`src/rtl/ps2_host_ctrl.sv`:
```
// PS/2 host line controller: receives device frames and sends host commands over one clock/data pair.
// Optional build macro PS2_HOST_ACK_WAIT_EN: after a line ACK, wait for the device's 0xFA/0xFE reply.
module ps2_host_ctrl #(
    parameter int unsigned INHIBIT_CYCLES = 10000,
    parameter int unsigned TIMEOUT_CYCLES = 2000000
) (
    input  logic       clk,
    input  logic       reset,
    input  logic       keyb_clk_in,
    input  logic       keyb_data_in,
    output logic       keyb_clk_oe,
    output logic       keyb_data_oe,
    input  logic       cmd_valid,
    input  logic [7:0] cmd_byte,
    output logic       cmd_ready,
    output logic       rx_valid,
    output logic [7:0] rx_byte,
    output logic       rx_err,
    output logic       tx_done,
    output logic       tx_err
);

`ifdef PS2_HOST_ACK_WAIT_EN
    localparam logic ACK_WAIT = 1'b1;
`else
    localparam logic ACK_WAIT = 1'b0;
`endif

    typedef enum logic [2:0] {
        S_IDLE,
        S_RX,
        S_INHIBIT,
        S_RTS,
        S_TX,
        S_TX_ACK,
        S_ACK_REL,
        S_WAIT_RESP
    } state_t;

    state_t      state_q, state_d;
    logic        clk_s1_q, clk_s2_q, clk_prev_q;
    logic        data_s1_q, data_s2_q;
    logic [3:0]  bit_cnt_q, bit_cnt_d;
    logic [31:0] cnt_q, cnt_d;
    logic [8:0]  rx_sh_q, rx_sh_d;
    logic [8:0]  tx_sh_q, tx_sh_d;
    logic [7:0]  rx_byte_q, rx_byte_d;
    logic        resp_q, resp_d;
    logic        clk_oe_q, clk_oe_d;
    logic        data_oe_q, data_oe_d;
    logic        rx_valid_q, rx_valid_d;
    logic        rx_err_q, rx_err_d;
    logic        tx_done_q, tx_done_d;
    logic        tx_err_q, tx_err_d;

    logic        fe;
    logic        rx_start;
    logic        timed;
    logic [9:0]  frame;
    logic        frame_ok;

    // Lines idle high, so the synchronisers reset to 1 to avoid a false edge after reset.
    always_ff @(posedge clk) begin
        if (!reset) begin
            clk_s1_q   <= 1'b1;
            clk_s2_q   <= 1'b1;
            clk_prev_q <= 1'b1;
            data_s1_q  <= 1'b1;
            data_s2_q  <= 1'b1;
        end else begin
            clk_s1_q   <= keyb_clk_in;
            clk_s2_q   <= clk_s1_q;
            clk_prev_q <= clk_s2_q;
            data_s1_q  <= keyb_data_in;
            data_s2_q  <= data_s1_q;
        end
    end

    assign fe       = clk_prev_q & ~clk_s2_q;
    assign rx_start = fe & ~data_s2_q;

    // cmd_valid/cmd_ready: the byte moves on a rising clk edge where both are high; cmd_ready
    // is withheld in the cycle a device start bit is seen, so reception wins and the command waits.
    assign cmd_ready = reset & (state_q == S_IDLE) & ~rx_start;

    assign frame    = {data_s2_q, rx_sh_q};
    assign frame_ok = (^frame[8:0]) & frame[9];
    assign timed    = (state_q != S_IDLE) && (state_q != S_INHIBIT);

    always_comb begin
        state_d    = state_q;
        bit_cnt_d  = bit_cnt_q;
        cnt_d      = cnt_q;
        rx_sh_d    = rx_sh_q;
        tx_sh_d    = tx_sh_q;
        rx_byte_d  = rx_byte_q;
        resp_d     = resp_q;
        clk_oe_d   = clk_oe_q;
        data_oe_d  = data_oe_q;
        rx_valid_d = 1'b0;
        rx_err_d   = 1'b0;
        tx_done_d  = 1'b0;
        tx_err_d   = 1'b0;

        if (timed) begin
            cnt_d = fe ? 32'd0 : cnt_q + 32'd1;
        end

        case (state_q)
            S_IDLE: begin
                clk_oe_d  = 1'b0;
                data_oe_d = 1'b0;
                if (rx_start) begin
                    state_d   = S_RX;
                    bit_cnt_d = 4'd0;
                    cnt_d     = 32'd0;
                    resp_d    = 1'b0;
                end else if (cmd_valid && cmd_ready) begin
                    tx_sh_d  = {~^cmd_byte, cmd_byte};
                    state_d  = S_INHIBIT;
                    cnt_d    = 32'd0;
                    clk_oe_d = 1'b1;
                end
            end
            S_RX: begin
                if (fe) begin
                    rx_sh_d   = frame[9:1];
                    bit_cnt_d = bit_cnt_q + 4'd1;
                    if (bit_cnt_q == 4'd9) begin
                        state_d = S_IDLE;
                        resp_d  = 1'b0;
                        if (resp_q) begin
                            tx_done_d = frame_ok & (frame[7:0] == 8'hFA);
                            tx_err_d  = ~(frame_ok & (frame[7:0] == 8'hFA));
                        end else if (frame_ok) begin
                            rx_byte_d  = frame[7:0];
                            rx_valid_d = 1'b1;
                        end else begin
                            rx_err_d = 1'b1;
                        end
                    end
                end
            end
            S_INHIBIT: begin
                cnt_d = cnt_q + 32'd1;
                if (cnt_q == INHIBIT_CYCLES - 2) begin
                    data_oe_d = 1'b1;
                end
                if (cnt_q == INHIBIT_CYCLES - 1) begin
                    state_d  = S_RTS;
                    clk_oe_d = 1'b0;
                    cnt_d    = 32'd0;
                end
            end
            S_RTS: begin
                // The device's first falling edge asks for data bit 0.
                if (fe) begin
                    data_oe_d = ~tx_sh_q[0];
                    tx_sh_d   = {1'b1, tx_sh_q[8:1]};
                    bit_cnt_d = 4'd1;
                    state_d   = S_TX;
                end
            end
            S_TX: begin
                // A 1 is shifted in behind the parity bit, so bit 9 releases data as the stop bit.
                if (fe) begin
                    data_oe_d = ~tx_sh_q[0];
                    tx_sh_d   = {1'b1, tx_sh_q[8:1]};
                    bit_cnt_d = bit_cnt_q + 4'd1;
                    if (bit_cnt_q == 4'd9) begin
                        state_d = S_TX_ACK;
                    end
                end
            end
            S_TX_ACK: begin
                if (fe) begin
                    if (!data_s2_q) begin
                        state_d = S_ACK_REL;
                    end else begin
                        state_d  = S_IDLE;
                        tx_err_d = 1'b1;
                    end
                end
            end
            S_ACK_REL: begin
                if (clk_s2_q && data_s2_q) begin
                    if (ACK_WAIT) begin
                        state_d = S_WAIT_RESP;
                        cnt_d   = 32'd0;
                    end else begin
                        state_d   = S_IDLE;
                        tx_done_d = 1'b1;
                    end
                end
            end
            S_WAIT_RESP: begin
                if (fe) begin
                    if (!data_s2_q) begin
                        state_d   = S_RX;
                        bit_cnt_d = 4'd0;
                        resp_d    = 1'b1;
                    end else begin
                        state_d  = S_IDLE;
                        tx_err_d = 1'b1;
                    end
                end
            end
            default: begin
                state_d = S_IDLE;
            end
        endcase

        if (timed && !fe && (cnt_q == TIMEOUT_CYCLES - 1)) begin
            state_d    = S_IDLE;
            clk_oe_d   = 1'b0;
            data_oe_d  = 1'b0;
            cnt_d      = 32'd0;
            resp_d     = 1'b0;
            rx_valid_d = 1'b0;
            tx_done_d  = 1'b0;
            rx_err_d   = (state_q == S_RX) && !resp_q;
            tx_err_d   = !((state_q == S_RX) && !resp_q);
        end
    end

    always_ff @(posedge clk) begin
        if (!reset) begin
            state_q    <= S_IDLE;
            bit_cnt_q  <= 4'd0;
            cnt_q      <= 32'd0;
            rx_sh_q    <= 9'd0;
            tx_sh_q    <= 9'd0;
            rx_byte_q  <= 8'h00;
            resp_q     <= 1'b0;
            clk_oe_q   <= 1'b0;
            data_oe_q  <= 1'b0;
            rx_valid_q <= 1'b0;
            rx_err_q   <= 1'b0;
            tx_done_q  <= 1'b0;
            tx_err_q   <= 1'b0;
        end else begin
            state_q    <= state_d;
            bit_cnt_q  <= bit_cnt_d;
            cnt_q      <= cnt_d;
            rx_sh_q    <= rx_sh_d;
            tx_sh_q    <= tx_sh_d;
            rx_byte_q  <= rx_byte_d;
            resp_q     <= resp_d;
            clk_oe_q   <= clk_oe_d;
            data_oe_q  <= data_oe_d;
            rx_valid_q <= rx_valid_d;
            rx_err_q   <= rx_err_d;
            tx_done_q  <= tx_done_d;
            tx_err_q   <= tx_err_d;
        end
    end

    assign keyb_clk_oe  = clk_oe_q;
    assign keyb_data_oe = data_oe_q;
    assign rx_valid     = rx_valid_q;
    assign rx_byte      = rx_byte_q;
    assign rx_err       = rx_err_q;
    assign tx_done      = tx_done_q;
    assign tx_err       = tx_err_q;

endmodule

```
`config.mk`:
```
export PLATFORM = ihp-sg13g2
export DESIGN_NAME = ps2_host_ctrl
export DESIGN_NICKNAME = d
export VERILOG_FILES = /design/src/rtl/ps2_host_ctrl.sv
export SDC_FILE = /design/constraint.sdc
export NUM_CORES = 1
export LEC_CHECK = 0
export BUFFER_PORTS_ARGS = -buffer_cell sg13g2_buf_2
export CAP_MARGIN = 20
export CORE_MARGIN = 25
export CORE_UTILIZATION = 45
export CTS_CLUSTER_SIZE = 8
export DETAILED_ROUTE_END_ITERATION = 16
export HOLD_SLACK_MARGIN = 0.06
export MAX_ROUTING_LAYER = Metal4
export PLACE_DENSITY = 0.59
export SYNTH_ARGS = -nofsm -noshare
export SYNTH_HDL_FRONTEND = slang
export SYNTH_SLANG_ARGS = --single-unit
```
`constraint.sdc`:
```
create_clock -name clk -period 4.4 [get_ports clk]
set_input_delay 0.22 -clock clk [delete_from_list [all_inputs] [get_ports clk]]
set_output_delay 0.22 -clock clk [all_outputs]
set_load 0.005 [all_outputs]
```
Yosys cells after proc, flatten, opt, wreduce, memory -nomap -nowiden
Cells that the tools add are included.

word-level totals
  input bits = 13
  logic and storage cells = 159
  output and inout bits = 15
  bits in registers = 77

cells by class
  $add $sub $neg = 2
  multiplexer cells = 62
  equal/unequal tests = 30
  reductions and logical operators = 31
  bitwise logic cells = 16

operators by type and width
  cell                   number
  $mux 32                5
  $eq 32x14->1 const B   2
  $pmux 32 s2            1
  $mux 3                 12
  $add 32x1->32 const B  1
  $eq 32x21->1 const B   1
  $mux 1                 28
  $mux 9                 3
  $ne 2x2->1 const B     13
  $pmux 3 s8             1
  $mux 4                 5
  $pmux 9 s2             1
  $pmux 4 s4             1
  $eq 3x3->1 const B     4
  $reduce_and 6->1       2
  $not 1->1              10
  $reduce_and 10->1      1
  $reduce_bool 3->1      3
  $reduce_xor 9->1       1
  $eq 8x8->1 const B     1
  $reduce_or 2->1        4
  $reduce_xnor 8->1      1
  $and 1x1->1            6
  $eq 3x2->1 const B     2
  17 further kinds       32

Logic depth before layout (Yosys ltp)
  depth after elaboration = 9
  gate-level depth with buffers = 10
  depth with buffers taken out = 6

Worst setup path before layout
OpenSTA, ideal clock, no wires.

  kind = register -> register
  from = reg cnt_q[2]
  to = reg cnt_q[28]
  cell stages (with the launch flop) = 10
  path buffers = 3
  arrival time = 1.250 ns
  path slack = 3.015 ns
  setup time = 0.134 ns
  cell sequence = dfrbpq_1 buf_8 nand4_1 buf_4 nor4_2 and4_1 buf_8 nand4_1 nor2b_1 nor4_2

on the way
  word-level cells in the longest chain between the ends = 6
  elaborated cells on any way between the ends = 11
  those cells by class = add/sub (1); eq/ne (2); mux (6); reduce/logical (2)

RTL lines
  what                    line      text
  from (decl)             44        logic [31:0] cnt_q, cnt_d;
  from (signal assigned)  244       cnt_q <= cnt_d;
  $add 32x1->32           106, 145
  $mux 32                 106       cnt_d = fe ? 32'd0 : cnt_q + 32'd1;
  $mux 32                 105       if (timed) begin
  $mux 32                 118       end else if (cmd_valid && cmd_ready) begin
  $mux 32                 113       if (rx_start) begin
  $pmux 32 s2             109       case (state_q)

Parallel ways exist; a longest one is shown, timed or not.
A chain may end at the register's enable or synchronous reset.

Worst setup path in the final report
  from = reg cnt_q[2]
  to = reg rx_valid_q (netlist: rx_valid)

on the way
  word-level cells in the longest chain between the ends = 3

RTL lines
  what                              line  text
  $eq 32x21->1                      213   if (timed && !fe && (cnt_q == TIMEOUT_CYCLES - 1)) begin
  $logic_and 1x1->1                 213
  $reduce_or 6->1 (no source line)  --
  to (signal assigned)              251   rx_valid_q <= rx_valid_d;
  to (decl)                         51    logic rx_valid_q, rx_valid_d;

No other way between the ends.

==> impl_metrics.tcl <==
set metrics [dict create \
    tightestPinTransition_ns 0.6114 \
    ys_types 33 \
    crit_path_top_delay_cell "nand4_1" \
    grt_pass1_wl_mm 25.00 \
    worst-endpoint-arrival_ns 2.39 \
    num-nets-final 701 \
    clock_skew_ns 0.004403 \
    max_freq_mhz 458.9 \
    dp_cells 666 \
    die_x_um 188.0 \
    initial_core_util_pct 45.88 \
    hpwl_mm 11.74 \
    numCtsBuffers 17 \
    first_global_vias 4107 \
    cp_max_fo 8 \
    coreArea_mm2 0.01868 \
    critPathLaunchType "flip-flop" \
    metal4_length_um 369 \
    gp_routability_congestion 0.5404 \
    pre_cts_ws_ns 2.263 \
    vdd_drop_max_v 0.002563 \
    syn_avg_cell_area_um2 14.93 \
    viasPerCell 6.003 \
    setup_viol 0 \
    power_frac_seq_pct 55.6 \
    drt_pass1_iterations 4 \
    slew_headroom_pct 75.62 \
    rows 36 \
    cts_tree "built" \
    cts_sinks 77 \
    power_frac_comb_pct 18.5 \
    clkPwrFrac_pct 25.9 \
    power.density_mw_per_mm2 184.7 \
    antenna_found_initial 0 \
    period_minus_slack_ns 2.179 \
    p_leak_uw 0.5948 \
    synth_comb_area_leader "simple AND/OR/NAND/NOR gates" \
    clkLatencyLatePin_ns 0.34 \
    finalHoldViolations 0 \
    vias 4136 \
    synth_compound_area_share_pct 14.79 \
    synth-seq-area-share_pct 44.01 \
    grt_use_total_pct 8.230 \
    rsz0062_at_grt "no" \
    layoutNonFillerInstCount 689 \
    wl_metal3_mm 6.138 \
    post_cts_resized 0 \
    fin_ws_ns 2.221 \
    cts.htree.levels 4 \
    drv_fanout 1 \
    grt-ovfl-total 0 \
    area_growth_pct 12.62 \
    first_iter_violations 202 \
    ys_seq_elements 77 \
    die_h_um 188.0 \
    internal_power_uw 1371 \
    p_sw_share_pct 23.05 \
    grt_start_max_net_pins 17 \
    finalCritPeriodShare_pct 49.53 \
    drv_cap 0 \
    worst_ep_required_time_ns 4.61 \
    power_switching_uw 410.9 \
    clk_pin_slew_ns 0.03 \
    syn_area_mm2 0.008571 \
    violations "fanout limit" \
    finalSetupTns_ns 0 \
    synthMuxAreaShare_pct 3.387 \
    io_pins 28 \
    critPathMaxStageDelay_ns 0.45 \
    setup.worst_path.class "reg2reg" \
    topRoutingLayerUsed "Metal4" \
    cp_cell_sequence "nand4_1 -> nor3_1 -> nand4_1 -> o21ai_1 -> buf_1 -> buf_1 -> nor4_1" \
    synthSimpleGateAreaFrac_pct 28.62 \
    yosysWarnings 1 \
    post_drt_wl_per_cell_um 22.37 \
    drt.antenna.violating_nets 0 \
    n_tap_cell 0 \
    antenna_cells 0 \
    wl_mm 15.41 \
    die_area_mm2 0.03535 \
    drcViolationCount 0 \
    root_buffer "buf_4" \
    whs_ns 0.1724 \
    cp-end-kind "flip-flop" \
    status "finished with violations" \
    holdCritPathClass "in2reg" \
    cts_buffer_depth 2 \
    synthCells 574 \
    drv_slew 0 \
    drive_above_1_share_pct 7.402 \
    port_buffers 27 \
    drt-metal2-wl_mm 8.902 \
    synth_xor_area_share_pct 2.540 \
]
## logic make-up after synthesis
family | Yosys count
DFF | 77
xor gates and xnor gates | 15
and+or+nand+nor | 266
AOI/OAI and AO/OA | 129
muxes | 16
buffers and inverters | 70
other | 1
## registers in the layout, summed over array words and instances, names as in the netlist, 3 cells and up
| register | cells |
|---|---|
| rx_byte | 8 |
| bit_cnt_q | 4 |
| state_q | 3 |
| rx_sh_q | 9 |
| cnt_q | 32 |
| tx_sh_q | 9 |
## final timing paths
kind | to | cells after the start | from | slack, ns
hold / removal | tx_sh_q[7] | 5 | cmd_byte[7] | 0.17
setup / recovery | rx_valid | 7 | cnt_q[2] | 2.22
hold reg to reg | data_s2_q | 1 | data_s1_q | 0.27
setup reg to reg | rx_valid | 7 | cnt_q[2] | 2.22
## cell usage after synthesis, drive strengths merged
cell    instances  area share, %
a21o           10            1.5
a221oi          5           0.85
nand4          20            2.5
and2           25            2.6
a22oi          13            1.6
o21ai          33            3.5
nand3          19            2.0
or2             6           0.64
nor3           26            2.8
buf            49            5.2
a21oi          68            7.3
nand3b         10            1.5
xnor2          12            2.0
and4            5           0.87
inv            21            1.3
nor4           13            2.0
nand2b         35            3.7
nor2           42            3.6
or3             3           0.44
dfrbpq         77             44
xor2            3           0.51
tiehi           1          0.085
mux2           16            3.4
nor2b          13            1.4
and3            6           0.89
nand2          43            3.7
## layer usage
layer | vias up | GRT usage (%)
Metal5 | - | -
Metal4 | 0 | 0.06196
Metal3 | 66 | 8.464
Metal2 | 1869 | 16.10
Metal1 | 2201 | -
## metrics by stage
stage	area, um2	util, %	total power, uW
after floorplan	9123	-	1244
after global placement	9195	49.22	1321
after detailed placement	9195	49.22	1326
after CTS	9653	51.67	1796
after global routing	9653	51.67	1863
final	9653	51.67	1783
## critical path, delay by kind of cell (launching register included)
kind,cells,cell delay (ns)
compound gates,1,0.35
flops,1,0.24
simple gates,4,1.01
buf+inv,2,0.46
## power by group through the flow
stage | clock network, uW | logic [uW] | registers [uW]
floorplan | 0 | 249 | 995
global placement | 0 | 321 | 1000
detailed placement | 0 | 326 | 1000
CTS | 477 | 328 | 990
global route | 504 | 367 | 992
finish | 462 | 330 | 991
## cells in the final DEF (no fill, tap or decap), types with 6 or more instances in the layout
cell       n
a21o_1    10
a21oi_1   66
a22oi_1   13
and2_1    25
and3_1     6
buf_1     38
buf_2     27
buf_8     16
dfrbpq_1  77
inv_1     24
mux2_1    16
nand2_1   42
nand2b_1  35
nand3_1   19
nand3b_1  10
nand4_1   20
nor2_1    42
nor2b_1   13
nor3_1    26
nor4_1    10
o21ai_1   33
or2_1      6
tiehi     77
xnor2_1   12
## timing repair
action	4_1_cts	5_1_grt
setup buffers	0	0
hold buffers	3	0
hold endpoints to repair	3	0
endpoints found under the setup margin	0	0
## cell type report
type	instances	area (um2)
fill	1124	9028
multi-input combinational	426	4229
sequential	77	3772
timing repair buffer	68	569.7
tie	77	558.8
clock buffer	17	391.9
inverter	21	114.3
clock inverter	3	16.33
(Power assumes the default switching activity.)
